**src/rtl/fetch_pkg.sv**
```systemverilog
// Shared types and constants for the instruction fetch sequencer.
package fetch_pkg;

  typedef enum logic [2:0] {
    S_IDLE  = 3'd0,
    S_REQ   = 3'd1,
    S_WAIT  = 3'd2,
    S_HOLD  = 3'd3,
    S_DRAIN = 3'd4
  } fetch_state_t;

  localparam int unsigned PC_INC = 4;

endpackage

```
**src/rtl/next_PC.sv**
```systemverilog
// PC adder: PCsrc=0 gives PC + PC_INC, PCsrc=1 gives PC + ImmOp (both modulo 2^WIDTH).
// Purely combinational, no handshake.
module next_PC
  import fetch_pkg::*;
#(
  parameter int unsigned WIDTH = 32
) (
  input  logic [WIDTH-1:0] PC,
  input  logic [WIDTH-1:0] ImmOp,
  input  logic             PCsrc,
  output logic [WIDTH-1:0] NextPC
);

  assign NextPC = PCsrc ? (PC + ImmOp) : (PC + WIDTH'(PC_INC));

endmodule

```
**src/rtl/fetch_seq.sv**
```systemverilog
// Fetch sequencer: owns the PC, runs the imem req/gnt/rvalid handshake, buffers one instruction for decode.
// One instruction per 3 cycles with zero-wait memory; decode backpressure holds the buffer in S_HOLD.
module fetch_seq
  import fetch_pkg::*;
#(
  parameter int unsigned      WIDTH        = 32,
  parameter logic [WIDTH-1:0] RESET_VECTOR = '0
) (
  input  logic             clk,
  input  logic             rst,
  input  logic             redirect_valid,
  input  logic [WIDTH-1:0] br_pc,
  input  logic [WIDTH-1:0] br_imm,
  output logic             imem_req,
  output logic [WIDTH-1:0] imem_addr,
  input  logic             imem_gnt,
  input  logic             imem_rvalid,
  input  logic [WIDTH-1:0] imem_rdata,
  output logic             instr_valid,
  input  logic             instr_ready,
  output logic [WIDTH-1:0] instr,
  output logic [WIDTH-1:0] instr_pc,
  output logic             misalign_err
);

  fetch_state_t     r_state;
  fetch_state_t     w_state_nxt;
  logic [WIDTH-1:0] r_pc;
  logic [WIDTH-1:0] w_seq_pc;
  logic [WIDTH-1:0] w_target;
  logic [WIDTH-1:0] w_target_al;
  logic [WIDTH-1:0] r_instr;
  logic [WIDTH-1:0] r_instr_pc;
  logic             r_instr_valid;
  logic             r_misalign_err;

  next_PC #(.WIDTH(WIDTH)) u_seq_pc (
    .PC     (r_pc),
    .ImmOp  ('0),
    .PCsrc  (1'b0),
    .NextPC (w_seq_pc)
  );

  next_PC #(.WIDTH(WIDTH)) u_br_pc (
    .PC     (br_pc),
    .ImmOp  (br_imm),
    .PCsrc  (1'b1),
    .NextPC (w_target)
  );

  assign w_target_al = {w_target[WIDTH-1:2], 2'b00};

  always_ff @(posedge clk or negedge rst) begin
    if (!rst) r_state <= S_IDLE;
    else      r_state <= w_state_nxt;
  end

  always_comb begin
    w_state_nxt = r_state;
    case (r_state)
      S_IDLE: w_state_nxt = S_REQ;
      S_REQ: begin
        if (redirect_valid) w_state_nxt = imem_gnt ? S_DRAIN : S_REQ;
        else if (imem_gnt)  w_state_nxt = S_WAIT;
      end
      S_WAIT: begin
        if (redirect_valid)   w_state_nxt = imem_rvalid ? S_REQ : S_DRAIN;
        else if (imem_rvalid) w_state_nxt = S_HOLD;
      end
      S_HOLD: begin
        if (redirect_valid || instr_ready) w_state_nxt = S_REQ;
      end
      // The outstanding response is the only thing left to retire here, so a
      // coincident redirect must not keep us waiting for an rvalid that never comes.
      S_DRAIN: begin
        if (imem_rvalid) w_state_nxt = S_REQ;
      end
      default: w_state_nxt = S_IDLE;
    endcase
  end

  always_comb begin
    imem_req  = (r_state == S_REQ);
    imem_addr = r_pc;
  end

  always_ff @(posedge clk or negedge rst) begin
    if (!rst) begin
      r_pc           <= RESET_VECTOR;
      r_instr        <= '0;
      r_instr_pc     <= '0;
      r_instr_valid  <= 1'b0;
      r_misalign_err <= 1'b0;
    end else if (redirect_valid) begin
      r_pc <= w_target_al;
      if (w_target[1:0] != 2'b00) r_misalign_err <= 1'b1;
      if (r_state == S_HOLD)      r_instr_valid  <= 1'b0;
    end else begin
      if (r_state == S_WAIT && imem_rvalid) begin
        r_instr       <= imem_rdata;
        r_instr_pc    <= r_pc;
        r_instr_valid <= 1'b1;
        r_pc          <= w_seq_pc;
      end
      if (r_state == S_HOLD && instr_ready) r_instr_valid <= 1'b0;
    end
  end

  assign instr_valid  = r_instr_valid;
  assign instr        = r_instr;
  assign instr_pc     = r_instr_pc;
  assign misalign_err = r_misalign_err;

endmodule

```
**config.mk**
```make
export PLATFORM = ihp-sg13g2
export DESIGN_NAME = fetch_seq
export DESIGN_NICKNAME = d
export VERILOG_FILES = /design/src/rtl/fetch_pkg.sv /design/src/rtl/next_PC.sv /design/src/rtl/fetch_seq.sv
export SDC_FILE = /design/constraint.sdc
export NUM_CORES = 1
export LEC_CHECK = 0
export ABC_CLOCK_PERIOD_IN_PS = 4470
export BUFFER_PORTS_ARGS = -buffer_cell sg13g2_buf_2
export CAP_MARGIN = 5
export CELL_PAD_IN_SITES_DETAIL_PLACEMENT = 0
export CELL_PAD_IN_SITES_GLOBAL_PLACEMENT = 1
export CORE_ASPECT_RATIO = 0.8
export CORE_MARGIN = 24
export CORE_UTILIZATION = 40
export CTS_BUF_LIST = sg13g2_buf_4 sg13g2_buf_8
export DETAILED_ROUTE_END_ITERATION = 8
export PLACE_DENSITY_LB_ADDON = 0.12
export SYNTH_ARGS = -nofsm -noshare
export SYNTH_HDL_FRONTEND = slang
export SYNTH_SLANG_ARGS = --single-unit
```
**constraint.sdc**
```tcl
create_clock -name clk -period 4.47 [get_ports clk]
set_input_delay 0.447 -clock clk [delete_from_list [all_inputs] [get_ports clk]]
set_output_delay 0.447 -clock clk [all_outputs]
set_load 0.005 [all_outputs]
```
**ihp-sg13g2_excerpts/config.mk**
```make
# Some lines of ihp-sg13g2/config.mk
# A value set with ?= is a default, which the design's own settings replace.
export DONT_USE_CELLS += \
sg13g2_lgcp_1 \
sg13g2_sighold \
sg13g2_slgcp_1 \
sg13g2_dfrbp_2
export IO_PLACER_V ?= Metal2
export IO_PLACER_H ?= Metal3
export MIN_ROUTING_LAYER    ?= Metal2
export MAX_ROUTING_LAYER    ?= Metal5
```
**ihp-sg13g2_excerpts/tech.lef**
```lef
# Some lines of ihp-sg13g2/lef/sg13g2_tech.lef
LAYER Metal2
  TYPE ROUTING ;
  DIRECTION VERTICAL ;
  PITCH 0.48 ;
  WIDTH 0.20 ;
END Metal2
LAYER Metal3
  TYPE ROUTING ;
  DIRECTION HORIZONTAL ;
  PITCH 0.42 ;
  WIDTH 0.20 ;
END Metal3
LAYER Metal4
  TYPE ROUTING ;
  DIRECTION VERTICAL ;
  PITCH 0.48 ;
  WIDTH 0.20 ;
END Metal4
LAYER Metal5
  TYPE ROUTING ;
  DIRECTION HORIZONTAL ;
  PITCH 0.42 ;
  WIDTH 0.20 ;
END Metal5
# Some lines of ihp-sg13g2/lef/sg13g2_stdcell.lef
SITE CoreSite
  CLASS CORE ;
  SIZE 0.48 BY 3.78 ;
END CoreSite
```
**ihp-sg13g2_excerpts/setRC.tcl**
```tcl
# Some lines of ihp-sg13g2/setRC.tcl
# Resistance in kohm and capacitance in pF, per um of wire. Final timing uses extracted values instead.
set_layer_rc -layer Metal2 -resistance 2.53519E-03 -capacitance 1.69121E-04
set_layer_rc -layer Metal3 -resistance 1.54329E-03 -capacitance 1.82832E-04
set_layer_rc -layer Metal4 -resistance 6.31424E-04 -capacitance 1.66454E-04
set_layer_rc -layer Metal5 -resistance 6.84051E-04 -capacitance 8.57431E-05
set_wire_rc -signal -resistance 2.07259E-03 -capacitance 1.73072E-04
set_wire_rc -clock -resistance 2.48603E-03 -capacitance 1.44812E-04
```
**ihp-sg13g2_excerpts/cells.lib**
```liberty
/* Parts of the Liberty data used for synthesis and timing (excerpt, values as in the source).
   Cells: for some kinds of gate, the type with the most total area after synthesis of run 1. It
   also covers part of the worst setup path after layout of run 1. Some of that path's arcs have
   their delay table, with only the index points near the path's slews and loads. Where several
   tables fit an arc's edges, the slowest sets its delay; tables that set no delay on this path are
   left out. Further tables are examples, with their first few index points only. Everything else is
   left out. */
/* ihp-sg13g2/lib/sg13g2_stdcell_typ_1p20V_25C.lib */
library (sg13g2_stdcell_typ_1p20V_25C) {
  delay_model : table_lookup;
  capacitive_load_unit (1,pf);
  leakage_power_unit : "1pW";
  time_unit : "1ns";
  voltage_unit : "1V";
  nom_temperature : 25;
  nom_voltage : 1.2;
  operating_conditions (sg13g2_stdcell_typ_1p20V_25C) {
    process : 1;
    temperature : 25;
    voltage : 1.2;
  }
  lu_table_template (TIMING_DELAY_7x7ds1) {
    variable_1 : input_net_transition;
    variable_2 : total_output_net_capacitance;
  }
  power_lut_template (passive_POWER_7x1ds1) {
    variable_1 : input_transition_time;
  }
  cell (sg13g2_a21oi_1) {
    area : 9.072;
    pin (Y) {
      direction : "output";
      function : "!((A1*A2)+B1)";
      timing () {
        related_pin : "A2";
        timing_sense : negative_unate;
        timing_type : combinational;
        cell_fall (TIMING_DELAY_7x7ds1) {
          index_1 ("0.0966, 0.174, 0.3294");
          index_2 ("0.001, 0.0234");
          values ( \
            "0.0725252, 0.175583", \
            "0.0914559, 0.207923", \
            "0.117786, 0.261257" \
          );
        }
      }
    }
    pin (A1) {
      direction : "input";
      capacitance : 0.00301392;
      rise_capacitance : 0.00298592;
      fall_capacitance : 0.00304192;
    }
    pin (A2) {
      direction : "input";
      capacitance : 0.00304949;
      rise_capacitance : 0.00309582;
      fall_capacitance : 0.00300316;
    }
    pin (B1) {
      direction : "input";
      capacitance : 0.00287829;
      rise_capacitance : 0.0029488;
      fall_capacitance : 0.00280779;
    }
  }
  cell (sg13g2_buf_2) {
    area : 9.072;
    pin (X) {
      direction : "output";
      function : "A";
      timing () {
        related_pin : "A";
        timing_sense : positive_unate;
        timing_type : combinational;
        cell_rise (TIMING_DELAY_7x7ds1) {
          index_1 ("0.0186, 0.0966");
          index_2 ("0.001, 0.0468, 0.078");
          values ( \
            "0.0560683, 0.126202, 0.169967", \
            "0.0935084, 0.164723, 0.20844" \
          );
        }
      }
    }
    pin (A) {
      direction : "input";
      capacitance : 0.00261926;
      rise_capacitance : 0.002663;
      fall_capacitance : 0.00257552;
    }
  }
  cell (sg13g2_dfrbpq_1) {
    area : 48.9888;
    cell_leakage_power : 510.516;
    pin (Q) {
      direction : "output";
      function : "IQ";
    }
    pin (CLK) {
      direction : "input";
      capacitance : 0.00276968;
      rise_capacitance : 0.00296935;
      fall_capacitance : 0.00253673;
      internal_power () {
        rise_power (passive_POWER_7x1ds1) {
          index_1 ("0.0186, 0.0966");
          values ( \
            "0.0110468, 0.0106605" \
          );
        }
      }
    }
    pin (D) {
      direction : "input";
      capacitance : 0.00141962;
      rise_capacitance : 0.00140953;
      fall_capacitance : 0.00142972;
    }
    pin (RESET_B) {
      direction : "input";
      capacitance : 0.00508666;
      rise_capacitance : 0.00509659;
      fall_capacitance : 0.00507838;
    }
    ff (IQ,IQN) {
      clear : "RESET_B'";
      clocked_on : "CLK";
      next_state : "D";
    }
  }
  cell (sg13g2_mux2_1) {
    area : 18.144;
    cell_leakage_power : 246.339;
    pin (X) {
      direction : "output";
      function : "(!S*A0)+(S*A1)";
    }
    pin (A0) {
      direction : "input";
      capacitance : 0.00278055;
      rise_capacitance : 0.00282301;
      fall_capacitance : 0.00273808;
    }
    pin (A1) {
      direction : "input";
      capacitance : 0.00288461;
      rise_capacitance : 0.0029269;
      fall_capacitance : 0.00284232;
    }
    pin (S) {
      direction : "input";
      capacitance : 0.00505031;
      rise_capacitance : 0.00509659;
      fall_capacitance : 0.00500403;
    }
  }
  cell (sg13g2_nand4_1) {
    area : 10.8864;
    pin (Y) {
      direction : "output";
      function : "!(A*B*C*D)";
      timing () {
        related_pin : "C";
        timing_sense : negative_unate;
        timing_type : combinational;
        cell_fall (TIMING_DELAY_7x7ds1) {
          index_1 ("0.174, 0.3294");
          index_2 ("0.001, 0.0234, 0.039");
          values ( \
            "0.122763, 0.31317, 0.436788", \
            "0.149237, 0.359991, 0.487556" \
          );
        }
      }
    }
    pin (A) {
      direction : "input";
      capacitance : 0.00287103;
      rise_capacitance : 0.00290247;
      fall_capacitance : 0.00283958;
    }
    pin (B) {
      direction : "input";
      capacitance : 0.00301034;
      rise_capacitance : 0.00310698;
      fall_capacitance : 0.00291369;
    }
    pin (C) {
      direction : "input";
      capacitance : 0.00302907;
      rise_capacitance : 0.00313842;
      fall_capacitance : 0.00291972;
    }
    pin (D) {
      direction : "input";
      capacitance : 0.00299934;
      rise_capacitance : 0.00312127;
      fall_capacitance : 0.00287742;
    }
  }
  cell (sg13g2_o21ai_1) {
    area : 9.072;
    pin (Y) {
      direction : "output";
      function : "!((A1+A2)*B1)";
      timing () {
        related_pin : "A1";
        timing_sense : negative_unate;
        timing_type : combinational;
        cell_rise (TIMING_DELAY_7x7ds1) {
          index_1 ("0.174, 0.3294");
          index_2 ("0.001, 0.0234");
          values ( \
            "0.113884, 0.283765", \
            "0.14018, 0.334521" \
          );
        }
      }
      timing () {
        related_pin : "A2";
        timing_sense : negative_unate;
        timing_type : combinational;
        cell_rise (TIMING_DELAY_7x7ds1) {
          index_1 ("0.0186, 0.0966, 0.174");
          index_2 ("0.001, 0.0234");
          values ( \
            "0.0584838, 0.216364", \
            "0.0878974, 0.251992", \
            "0.108542, 0.286795" \
          );
        }
      }
    }
    pin (A1) {
      direction : "input";
      capacitance : 0.00337155;
      rise_capacitance : 0.00346418;
      fall_capacitance : 0.00327892;
    }
    pin (A2) {
      direction : "input";
      capacitance : 0.0033406;
      rise_capacitance : 0.00352754;
      fall_capacitance : 0.00315366;
    }
    pin (B1) {
      direction : "input";
      capacitance : 0.00320963;
      rise_capacitance : 0.00329962;
      fall_capacitance : 0.00311964;
    }
  }
  cell (sg13g2_xnor2_1) {
    area : 14.5152;
    cell_leakage_power : 194.767;
    pin (Y) {
      direction : "output";
      function : "!(A^B)";
      timing () {
        related_pin : "B";
        timing_sense : positive_unate;
        timing_type : combinational;
        when : "A";
        cell_fall (TIMING_DELAY_7x7ds1) {
          index_1 ("0.0186, 0.0966, 0.174");
          index_2 ("0.001, 0.0234, 0.039");
          values ( \
            "0.0719399, 0.16319, 0.226812", \
            "0.103958, 0.197621, 0.261463", \
            "0.124748, 0.219568, 0.283388" \
          );
        }
      }
    }
    pin (A) {
      direction : "input";
      capacitance : 0.00562179;
      rise_capacitance : 0.00565498;
      fall_capacitance : 0.0055886;
    }
    pin (B) {
      direction : "input";
      capacitance : 0.00508831;
      rise_capacitance : 0.00510961;
      fall_capacitance : 0.00506701;
    }
  }
}
```
# The excerpt's cells in the synthesized netlist of run 1
[synth_cell_usage]
columns = ["lib_cell", "count", "area_um2"]
rows = [
  ["dfrbpq_1", 97, 4751.9],
  ["mux2_1", 62, 1124.9],
  ["xnor2_1", 57, 827.4],
  ["a21oi_1", 50, 453.6],
  ["o21ai_1", 39, 353.8],
  ["nand4_1", 11, 119.8],
  ["buf_2", 7, 63.5],
  ["types not in the excerpt (28)", 298, 2781.2],
  ["all cells", 621, 10476.1],
]

# Slew, load and delay along the final worst setup path of run 1
# Extracted parasitics: loads include the wires, and delays are computed at the effective capacitance, not at the whole load.
[layout_launch]
path_type = "in2reg"
input_arrival_ns = 0.4470
[layout_arcs]
columns = ["lib_cell", "pins", "edge_in_out", "wire_delay_in_ns", "input_transition_ns", "fanout", "load_pF", "arc_delay_ns", "out_arrival_ns"]
rows = [
  ["buf_2", "A to X", "rise to rise", 0.0000, 0.0001, 6, 0.0266, 0.0861, 0.5331],
  ["a21oi_1", "A1 to Y", "rise to fall", 0.0002, 0.0629, 1, 0.0045, 0.0721, 0.6054],
  ["o21ai_1", "A2 to Y", "fall to rise", 0.0000, 0.0527, 3, 0.0152, 0.1732, 0.7786],
  ["a221oi_1", "A2 to Y", "rise to fall", 0.0002, 0.1803, 3, 0.0208, 0.2150, 0.9938],
  ["a22oi_1", "B1 to Y", "fall to rise", 0.0006, 0.1715, 5, 0.0282, 0.2863, 1.2807],
  ["nand4_1", "C to Y", "rise to fall", 0.0008, 0.2708, 4, 0.0169, 0.2836, 1.5650],
  ["nand4_1", "B to Y", "fall to rise", 0.0002, 0.2300, 1, 0.0040, 0.0977, 1.6630],
  ["nand3_1", "B to Y", "rise to fall", 0.0000, 0.0740, 6, 0.0364, 0.2900, 1.9530],
  ["o21ai_1", "A1 to Y", "fall to rise", 0.0015, 0.3131, 2, 0.0101, 0.2157, 2.1702],
  ["a21oi_1", "A2 to Y", "rise to fall", 0.0000, 0.1638, 1, 0.0061, 0.1151, 2.2854],
  ["xnor2_1", "B to Y", "fall to fall", 0.0000, 0.0693, 1, 0.0036, 0.1034, 2.3888],
  ["a21oi_1", "A2 to Y", "fall to rise", 0.0000, 0.0464, 1, 0.0021, 0.0716, 2.4604],
]
[layout_capture]
arrival_ns = 2.4604
required_time_ns = 4.5821
path_slack_ns = 2.1217

==> impl_results.md, run 1 <==
- Worst path most repeated cell: a21oi_1
- FF-to-FF Start: r_state[0]
- Post-synthesis cell count: ~620
- Detail Placement HPWL: between 20 and 25 mm
- Final setup margin: 2122 ps
- CTS sink cnt: 97
- Sequential power share: 0.583
- Post-Syn Area: 10,480 um^2
- Max frequency: 0.4258 GHz
- Required time worst endpoint: 4580 ps
- Fillers: 1,486
- Warnings, synthesis: 1
- Well Taps: 0
- Share of cells above drive strength 1: 0.2626
- Routability cong.: 0.5718
- Most common cell in the netlist: dfrbpq_1
- Most used DFF post-synth: dfrbpq_1
- Initial Utilization: 0.4150
- Final period util: 0.5253
- Pleak: about 850 nW
- Peak supply drop: around 0.0029 V
- Most common library cells after synthesis: dfrbpq_1, mux2_1, nor2_1, xnor2_1, a21oi_1
- Die area: 44,130 um^2
- CP Cell Sequence: buf_2 -> a21oi_1 -> o21ai_1 -> a221oi_1 -> a22oi_1 -> nand4_1 -> nand4_1 -> nand3_1 -> o21ai_1 -> a21oi_1 -> xnor2_1 -> a21oi_1
- Gr usage total: 0.07309
- Switching share of power: 0.2293
- Setup-failing EPs final: 0
- Post-Place Setup Slack: 1837 ps
- IO buf count: 196
- Die H: 192.8 um
- Slowest cell on the critical path: a22oi_1
- Area share of the leading cell type in the synthesized netlist: 0.4536
- Cell taking the most area after synthesis: dfrbpq_1
- Die X: between 200 and 250 um
- R2R Path End: imem_addr[31]
- Drt first pass iters: 4
- Int Pwr: between 0.002 and 0.0025 W
- Library cells used by synthesis: 35
- Worst R2R Path Depth: 11
- Crit path largest cell delay: between 200 and 300 ps
- Seq/Total Area, Yosys: 0.4536
- WL final: 24.76 mm
- WL/cell: 29.03 um
- Period minus WS final: between 2000 and 2500 ps
- Comb power frac: 0.247
- CTS tree: built
- Row count: 37
- Main area contributors after synthesis: dfrbpq_1, mux2_1, xnor2_1
- Post-Route Skew: 3.420 ps
- CTS buffer count: 17
- Routed vias: 4,900
- H-tree levels: 4
- Max FO, Critical Path: 6
- Post-CTS setup buffer count: 0
- Post-CTS Hold Buffers: 0
- Sw Pwr: 0.0006913 W
- HP Class: flop to flop
- Reg area: roughly 4800 um^2
- Layout overhead on the synthesized area: 21.06%
- CTS root buf: buf_8
- Pwr per Cell Area: 237.7 nW/um^2
- Inserted Diodes: 0
- Worst R2R Setup Slack: 2120 ps
- Clock transition at path regs: 30 ps
- Final hold viol count: 0
- Grt total ovfl: 0
- Hold Path End: misalign_err
- Core box area: 25,240 um^2
- Max-fanout violation count: 1
- CP Class: input pin to flop
- Crit end category: flop
- DRC violations left: 0
- CTS Buffer Depth: 2
- Antenna Nets Post-Route: 0
- Slew Viols, Final: 0
- Max cap viols: 0
- First-pass GRT wire length: 36.43 mm
- Seq cells post-synth: a little under 100
- Latest clock arrival within the worst-skew pair: 230 ps
- Max-slew headroom: 0.7786
- CP Launch Type: input pin
- Worst Hold Launch: misalign_err
- Number of global-route vias before repair: 5,185
- Area of the multi-input gates: between 5000 and 6000 um^2
- Io pins: about 200
- Clock group share of total power: 0.170
- Syn Area/Cell: 16.87 um^2
- Status: finished, violations left
- Failing checks: fanout limit
- Setup_tns: 0 ps
- Hold Crit Depth: 1
- Tightest Pin Transition: 555.2 ps
- Final #Nets: 942
- Largest net degree at the start of global routing: 17
- RSZ-0062 raised after global routing: false
- Worst Path Arrival: about 2500 ps
- Antenna violations before repair: 0
- Initial DRC Count: 199
- Via/cell ratio: 5.744
- Post_cts resized: 0
## registers in the layout, summed over array words and instances, names as in the netlist
name          count
instr            32
imem_addr        30
instr_pc         30
r_state           3
instr_valid       1
misalign_err      1
## cell type report
type                            instances  area share
Clock buffer                           17     0.03162
Clock inverter                         15    0.006438
Inverter                               29     0.01245
Multi-Input combinational cell        460      0.4123
Sequential cell                        97      0.3747
Tie cell                                4    0.002289
Timing Repair Buffer                  231      0.1602
## critical path, delay by kind of cell
family / cells / cell delay, ps
buf+inv: 1 / 90
xor+xnor: 1 / 100
simple gates: 3 / 670
compound gates: 7 / 1150
## kinds of logic after synthesis
| family | count (synthesis) | share of synthesized area |
|---|---|---|
| DFF | 97 | 0.4536 |
| AOI/OAI and AO/OA | 113 | 0.1067 |
| xor gates and xnor gates | 88 | 0.1219 |
| other | 1 | 0.0006928 |
| muxes | 62 | 0.1074 |
| buffers and inverters | 63 | 0.04659 |
| and+or+nand+nor | 197 | 0.1631 |
## worst max-delay path by stage
stage	slack (ps)	endpoint	from
global placement	1910	imem_addr[31]	imem_rvalid
floorplan	2360	imem_addr[23]	imem_rvalid
finish	2120	imem_addr[29]	br_pc[2]
detailed placement	1840	imem_addr[29]	br_pc[2]
CTS	2090	imem_addr[29]	br_pc[2]
global route	1880	imem_addr[29]	br_pc[2]
## stage by stage
step | hold slack (ps) | total power, W | util | instance area [um^2] | std cells
detailed placement | 277.0 | 0.002526 | 0.4833 | 12200 | 821
finish | 286.3 | 0.003015 | 0.5024 | 12680 | 853
global route | 311.2 | 0.003169 | 0.5024 | 12680 | 853
floorplan | 272.8 | 0.002123 | - | 10500 | 624
global placement | 275.2 | 0.002515 | 0.4833 | 12200 | 821
CTS | 287.8 | 0.003047 | 0.5024 | 12680 | 853
## layer usage
layer   part of all wire  vias to the layer above  wire (um)  GRT usage
Metal2              0.51                     2215      12630     0.1708
Metal1                 -                     2647          -          -
Metal3              0.48                       36      11850     0.1261
Metal5           0.00012                        -          3          0
Metal4             0.011                        2        272          0
## placed cells by master (no fill, tap or decap), types with 8 or more instances in the layout
| cell type | count |
|---|---|
| nor2_1 | 57 |
| nor3_1 | 18 |
| xor2_1 | 31 |
| buf_8 | 17 |
| a21o_1 | 9 |
| buf_2 | 196 |
| dfrbpq_1 | 97 |
| nand3_1 | 23 |
| a221oi_1 | 8 |
| o21ai_1 | 39 |
| buf_1 | 35 |
| inv_1 | 44 |
| nand2_1 | 44 |
| and2_1 | 8 |
| nand4_1 | 11 |
| or2_1 | 8 |
| a21oi_1 | 50 |
| xnor2_1 | 57 |
| mux2_1 | 62 |
## power by group through the flow
stage          combinational, W  clock [W]  sequential (W)
6_report               0.000744   0.000513         0.00176
5_1_grt                0.000821   0.000558         0.00179
4_1_cts                0.000760   0.000524         0.00176
3_5_place_dp           0.000752          0         0.00177
3_3_place_gp           0.000754          0         0.00176
2_1_floorplan          0.000382          0         0.00174
No activity file was read; power rests on OpenSTA's default activity.
==> inputs of run 2 (changes only) <==
--- a/config.mk
+++ b/config.mk
@@ -5,7 +5,7 @@
 export SDC_FILE = /design/constraint.sdc
 export NUM_CORES = 1
 export LEC_CHECK = 0
-export ABC_CLOCK_PERIOD_IN_PS = 4470
+export ABC_CLOCK_PERIOD_IN_PS = 2400
 export BUFFER_PORTS_ARGS = -buffer_cell sg13g2_buf_2
 export CAP_MARGIN = 5
 export CELL_PAD_IN_SITES_DETAIL_PLACEMENT = 0
==> constraint.sdc (replaced) <==
create_clock -name clk -period 2.4 [get_ports clk]
set_input_delay 0.24 -clock clk [delete_from_list [all_inputs] [get_ports clk]]
set_output_delay 0.24 -clock clk [all_outputs]
set_load 0.005 [all_outputs]
==> run 2 against run 1 <==
The flow still finishes with violations (fanout limit). Clock skew about the same. Sequential power increased by 86%. Critical path type is now flop to flop. Worst setup slack got worse by 1900 ps. Flip-flop and latch count unchanged. Cell area increased by 0.41%. Clock power increased by 86%. Non-clock buffer count increased by 6.
==> impl_results.md, run 2 (same netlist as run 1, synthesis figures left out) <==
- Antenna violations before repair: 0 (unchanged)
- Clock group share of total power: 0.170 (about the same)
- Via/cell ratio: 5.768 (was 5.744)
- Hold Crit Depth: 2 (was 1)
- Status: finished, violations left (unchanged)
- Row count: 37 (unchanged)
- RSZ-0062 raised after global routing: false (unchanged)
- Max-fanout violation count: 1 (unchanged)
- Inserted Diodes: 0 (unchanged)
- Final hold viol count: 0 (unchanged)
- CTS tree: built (unchanged)
- Setup-failing EPs final: 0 (unchanged)
- CTS sink cnt: 97 (unchanged)
- Tightest Pin Transition: 328.7 ps (was 555.2 ps)
- Max frequency: about 0.47 GHz
- Antenna Nets Post-Route: 0 (unchanged)
- Die X: 228.9 um (unchanged)
- Well Taps: 0 (unchanged)
- Layout overhead on the synthesized area: 21.56% (was 21.06%)
- Total Power: 0.005619 W (was 0.003015 W)
- Max FO, Critical Path: 8 (was 6)
- Worst R2R Path Depth: 12 (was 11)
- Initial Utilization: 0.4150 (unchanged)
- CTS Buffer Depth: 2 (unchanged)
- CP Cell Sequence: nand2b_2 -> nor4_2 -> nand4_1 -> buf_2 -> nor4_2 -> and3_2 -> and3_2 -> and3_2 -> nand3_1 -> xnor2_1 -> nor2_2 -> a21oi_1 (was buf_2 -> a21oi_1 -> o21ai_1 -> a221oi_1 -> a22oi_1 -> nand4_1 -> nand4_1 -> nand3_1 -> o21ai_1 -> a21oi_1 -> xnor2_1 -> a21oi_1)
- Initial DRC Count: 223 (was 199)
- Commonest non-fill, non-tap cell in the layout: buf_2 (unchanged)
- WL final: 24.92 mm (was 24.76 mm)
- Worst path most repeated cell: and3_2 (was a21oi_1)
- Largest net degree at the start of global routing: 17 (unchanged)
- CP Launch Type: flop (was input pin)
- Post-CTS Hold Buffers: 0 (unchanged)
- Period minus WS final: 2129 ps
- DR WL Metal4: 193 um (was 272 um)
- HP Class: input pin to flop (was flop to flop)
- Detail Placement HPWL: 20.80 mm (was 20.90 mm)
- Largest register FFs: 32 (unchanged)
- IO buf count: 196 (unchanged)
- Comb power frac: 0.248 (was 0.247)
- Buffers & Inverters on Critical Path: 1 (unchanged)
- Routability cong.: 0.5725 (was 0.5718)
- CP Class: flop to flop (was input pin to flop)
- Metal3 wire len: 11.71 mm (was 11.85 mm)
- Critical Path Start: r_state[0] (was br_pc[2])
- Worst Path Arrival: 2240 ps (was 2460 ps)
- Cell area after layout: 12,740 um^2 (was 12,680 um^2)
- Share of cells above drive strength 1: 0.2666 (was 0.2626)
- Clock transition at path regs: 30 ps (about the same)
- Slew Viols, Final: 0 (unchanged)
- DRC violations left: 0 (unchanged)
- Worst Hold Launch: imem_rdata[26] (was misalign_err)
- Die area: 44,130 um^2 (unchanged)
- Core box area: 25,240 um^2 (unchanged)
- Most frequent cells in the layout: buf_2, dfrbpq_1, mux2_1, nor2_1, xnor2_1 (unchanged)
- Final period util: 0.8870
- Failing checks: fanout limit (unchanged)
- Switching share of power: 0.2295 (was 0.2293)
- Required time worst endpoint: 2510 ps (was 4580 ps)
- Latest clock arrival within the worst-skew pair: 230 ps (about the same)
- CTS buffer count: 17 (unchanged)
- Die H: 192.8 um (unchanged)
- First-pass GRT wire length: 37.02 mm (was 36.43 mm)
- Int Pwr: 0.004329 W (was 0.002323 W)
- Peak supply drop: 0.009767 V (was 0.002897 V)
- Crit path largest cell delay: 260 ps (was 290 ps)
- Post-Route Skew: 3.290 ps (was 3.420 ps)
- Hold slack final: 201.2 ps (was 286.3 ps)
- Pwr per Cell Area: 441.2 nW/um^2 (was 237.7 nW/um^2)
- Sequential power share: 0.582 (was 0.583)
- Routed vias: 4,955 (was 4,900)
- Fillers: 1,476 (was 1,486)
- Io pins: 201 (unchanged)
- Number of global-route vias before repair: 5,158 (was 5,185)
- Max cap viols: 0 (unchanged)
- Crit end category: flop (unchanged)
- Reg area: 4752 um^2 (unchanged)
- Grt total ovfl: 0 (unchanged)
- Slowest cell on the critical path: nor4_2 (was a22oi_1)
- Area of the multi-input gates: 5229 um^2 (unchanged)
- CP Depth: 12 (unchanged)
- Final #Nets: 948 (was 942)
- Post-DP Area: 12,230 um^2 (was 12,200 um^2)
- WL Metal2: 13.02 mm (was 12.63 mm)
- H-tree levels: 4 (unchanged)
- Gr usage total: 0.07432 (was 0.07309)
- Pleak: 854.0 nW (was 851.4 nW)
- FF-to-FF Start: r_state[0] (unchanged)
- WL/cell: 29.01 um (was 29.03 um)
- Setup_tns: 0 ps (unchanged)
- Sw Pwr: 0.001289 W (was 0.0006913 W)
- Max-slew headroom: 0.8689 (was 0.7786)
- Drt first pass iters: 4 (unchanged)
- Top cell family by delay on the critical path: simple AND/OR/NAND/NOR gates (was compound AO/OA/AOI/OAI gates)
- CTS root buf: buf_8 (unchanged)
-- run 2: cell count changes in the layout (fill, tap and decap cells not counted) --
cell / previous run / this run
buf_1: 35 / 36
buf_2: 196 / 201
-- run 2: cell type report --
| type | instances | area share |
|---|---|---|
| sequential | 97 | 0.3731 |
| tie | 4 | 0.002280 |
| clock inverter | 15 | 0.006411 |
| multi-input combinational | 460 | 0.4106 |
| inverter | 29 | 0.01239 |
| timing repair buffer | 237 | 0.1637 |
| clock buffer | 17 | 0.03149 |
-- run 2: power by group through the flow --
stage / Sequential (W) / Clock [W] / Combinational, W
global placement: 0.00328 / 0 / 0.00142
detailed placement: 0.00330 / 0 / 0.00141
global route: 0.00333 / 0.00104 / 0.00155
floorplan: 0.00324 / 0 / 0.000712
finish: 0.00327 / 0.000954 / 0.00139
CTS: 0.00328 / 0.000980 / 0.00143
-- run 2: layer usage --
metal | GRT usage | share of wire | vias to the layer above
Metal1 | - | - | 2663
Metal2 | 0.1775 | 0.52 | 2236
Metal3 | 0.1252 | 0.47 | 56
Metal4 | 0 | 0.0077 | 0
Metal5 | 0 | 0 | -
-- run 2: through the flow --
step | cells | util | setup WS, ps
6_report | 859 | 0.5045 | 271.1
5_1_grt | 859 | 0.5045 | 62.26
4_1_cts | 856 | 0.5036 | 213.4
3_5_place_dp | 824 | 0.4845 | 102.7
3_3_place_gp | 824 | 0.4845 | 146.2
2_1_floorplan | 624 | - | 425.7
-- run 2: worst reg2reg max path, stage delays in order (launching register included) --
cell	delay (ps)
dfrbpq_1	230
nand2b_2	170
nor4_2	190
nand4_1	140
buf_2	120
nor4_2	260
and3_2	230
and3_2	170
and3_2	170
nand3_1	100
xnor2_1	110
nor2_2	40
a21oi_1	60
-- run 2: repair_timing --
action,CTS,global route
resized for setup,0,0
setup endpoints to repair,0,1
setup buffers,0,3
-- run 2: worst paths after layout --
check	endpoint	slack (ps)
worst max-delay path	imem_addr[31]	270
worst min register to register	misalign_err	290
min in group asynchronous	instr[2]	230
worst max register to register	imem_addr[31]	270
max in group asynchronous	instr[27]	1390
worst min-delay path	instr[26]	200
==> inputs of run 3 (changes only) <==
--- a/config.mk
+++ b/config.mk
@@ -13,7 +13,6 @@
 export CORE_ASPECT_RATIO = 0.8
 export CORE_MARGIN = 24
 export CORE_UTILIZATION = 40
-export CTS_BUF_LIST = sg13g2_buf_4 sg13g2_buf_8
 export DETAILED_ROUTE_END_ITERATION = 8
 export PLACE_DENSITY_LB_ADDON = 0.12
 export SYNTH_ARGS = -nofsm -noshare
==> run 3 against run 2 <==
The run still ends with fanout limit unresolved. Non-clock buffer count unchanged. Worst setup slack worse by 6.6 ps. Sequential power about the same. Clock power rose by 59%. Clock-buffer cell count is the same. Core utilization increased by 1.4 points. Final cell count stayed put. Total power is 10% higher. Clock skew grew 0.69 ps. Largest power group unchanged. Highest routed layer unchanged.
==> impl_results.md, run 3 (same netlist as run 1, synthesis figures left out) <==
- Status: finished, violations left (unchanged)
- Failing checks: fanout limit (unchanged)
- Most frequent cells in the layout: buf_2, dfrbpq_1, mux2_1, nor2_1, xnor2_1 (unchanged)
- Post-CTS setup buffer count: 0 (unchanged)
- Die X: 228.9 um (unchanged)
- WL final: 24.99 mm (was 24.92 mm)
- Period minus WS final: 2135 ps (was 2129 ps)
- Via/cell ratio: 5.781 (was 5.768)
- Clock transition at path regs: 30 ps (about the same)
- CTS Buffer Depth: 2 (unchanged)
- Io pins: 201 (unchanged)
- Busiest grt layer: Metal2 (unchanged)
- Cell area after layout: 13,080 um^2 (was 12,740 um^2)
- Int Pwr: 0.004812 W (was 0.004329 W)
- Max-fanout violation count: 1 (unchanged)
- Number of global-route vias before repair: 5,170 (was 5,158)
- H-tree levels: 4 (unchanged)
- Pleak: 842.5 nW (was 854.0 nW)
- Drt first pass iters: 4 (unchanged)
- Max-slew headroom: 0.8763 (was 0.8689)
- Comb power frac: 0.226 (was 0.248)
- Crit end category: flop (unchanged)
- Routability cong.: 0.5725 (unchanged)
- Final #Nets: 948 (unchanged)
- Die area: 44,130 um^2 (unchanged)
- Sw Pwr: 0.001373 W (was 0.001289 W)
- Slew Viols, Final: 0 (unchanged)
- Grt Metal4 use: 0 (unchanged)
- CP Launch Type: flop (unchanged)
- Largest net degree at the start of global routing: 17 (unchanged)
- Initial Utilization: 0.4150 (unchanged)
- Layout overhead on the synthesized area: 24.89% (was 21.56%)
- Post_cts resized: 0 (unchanged)
- GR Layer Usage Metal3: 0.1256 (was 0.1252)
- Metal2 usage: 0.1788 (was 0.1775)
- Final hold viol count: 0 (unchanged)
- Final period util: 0.8898 (was 0.8870)
- CTS tree: built (unchanged)
- CP Class: flop to flop (unchanged)
- Switching share of power: 0.2220 (was 0.2295)
- Latest clock arrival within the worst-skew pair: 300 ps (was 230 ps)
- CTS root buf: buf_8 (unchanged)
- Peak supply drop: 0.01573 V (was 0.009767 V)
- Core box area: 25,240 um^2 (unchanged)
- Required time worst endpoint: 2570 ps (was 2510 ps)
- Grt total ovfl: 0 (unchanged)
- Detail Placement HPWL: 20.80 mm (unchanged)
- DRC violations left: 0 (unchanged)
- Initial DRC Count: 206 (was 223)
- Well Taps: 0 (unchanged)
- Clock group share of total power: 0.245 (was 0.170)
- Share of cells above drive strength 1: 0.2666 (unchanged)
- Commonest non-fill, non-tap cell in the layout: buf_2 (unchanged)
- Max frequency: 0.4683 GHz (was 0.4697 GHz)
- Max FO, Critical Path: 8 (unchanged)
- Setup_tns: 0 ps (unchanged)
- IO buf count: 196 (unchanged)
- WL/cell: 29.09 um (was 29.01 um)
- Pwr per Cell Area: 472.8 nW/um^2 (was 441.2 nW/um^2)
- Post-CTS Hold Buffers: 0 (unchanged)
- RSZ-0062 raised after global routing: false (unchanged)
- Gr usage total: 0.07470 (was 0.07432)
- CTS buffer count: 17 (unchanged)
- Antenna violations before repair: 0 (unchanged)
- Sequential power share: 0.529 (was 0.582)
- CTS sink cnt: 97 (unchanged)
- Inserted Diodes: 0 (unchanged)
- Post-Route Skew: 3.978 ps (was 3.290 ps)
- First-pass GRT wire length: 37.19 mm (was 37.02 mm)
- Setup-failing EPs final: 0 (unchanged)
- Max cap viols: 0 (unchanged)
- Routed vias: 4,966 (was 4,955)
- Largest register FFs: 32 (unchanged)
- Post-DP Area: 12,230 um^2 (unchanged)
- HP Class: input pin to flop (unchanged)
- Fillers: 1,451 (was 1,476)
- Tightest Pin Transition: 310.2 ps (was 328.7 ps)
- Worst Path Arrival: 2310 ps (was 2240 ps)
- Antenna Nets Post-Route: 0 (unchanged)
- Row count: 37 (unchanged)
- Die H: 192.8 um (unchanged)
==> run 3: power by group through the flow <==
stage	sequential [W]	clock, W	combinational [W]
2_1_floorplan	0.00324	0	0.000712
4_1_cts	0.00328	0.00155	0.00143
6_report	0.00327	0.00152	0.00140
3_3_place_gp	0.00328	0	0.00142
3_5_place_dp	0.00330	0	0.00141
5_1_grt	0.00333	0.00161	0.00155
==> run 3: worst paths after layout <==
kind / cells past startpoint / end / slack [ps] / from
max: 12 / imem_addr[31] / 260 / r_state[0]
min: 2 / instr[26] / 130 / imem_rdata[26]
max reg2reg: 12 / imem_addr[31] / 260 / r_state[0]
min reg2reg: 1 / misalign_err / 290 / misalign_err
max in group asynchronous: 4 / instr[24] / 1450 / rst
min in group asynchronous: 1 / instr[2] / 170 / rst
==> run 3: through the flow <==
stage	total power (W)	instances	utilization	hold WS [ps]	worst slack, ps
2_1_floorplan	0.003954	624	-	272.8	425.7
6_report	0.006185	859	0.5183	134.8	264.5
5_1_grt	0.006496	859	0.5183	106.0	69.59
3_3_place_gp	0.004692	824	0.4845	280.3	146.2
4_1_cts	0.006261	856	0.5174	112.3	218.1
3_5_place_dp	0.004711	824	0.4845	283.4	102.7
==> run 3: layout make-up <==
| cell class | instances | area [um^2] | share of cell area |
|---|---|---|---|
| Clock buffer | 17 | 749.3 | 0.05727 |
| Clock inverter | 15 | 81.65 | 0.006240 |
| Inverter | 29 | 157.9 | 0.01206 |
| Multi-Input combinational cell | 460 | 5229 | 0.3997 |
| Sequential cell | 97 | 4752 | 0.3632 |
| Tie cell | 4 | 29.03 | 0.002219 |
| Timing Repair Buffer | 237 | 2085 | 0.1593 |
==> run 3: worst max-delay path: stages, from the launching register on <==
cell	delay [ps]
dfrbpq_1	230
nand2b_2	170
nor4_2	190
nand4_1	140
buf_2	120
nor4_2	260
and3_2	230
and3_2	180
and3_2	170
nand3_1	100
xnor2_1	110
nor2_2	40
a21oi_1	60
==> run 3: layer usage <==
layer	vias up	routed length, um
Metal5	-	0
Metal4	0	164
Metal3	52	11710
Metal2	2254	13120
Metal1	2660	-
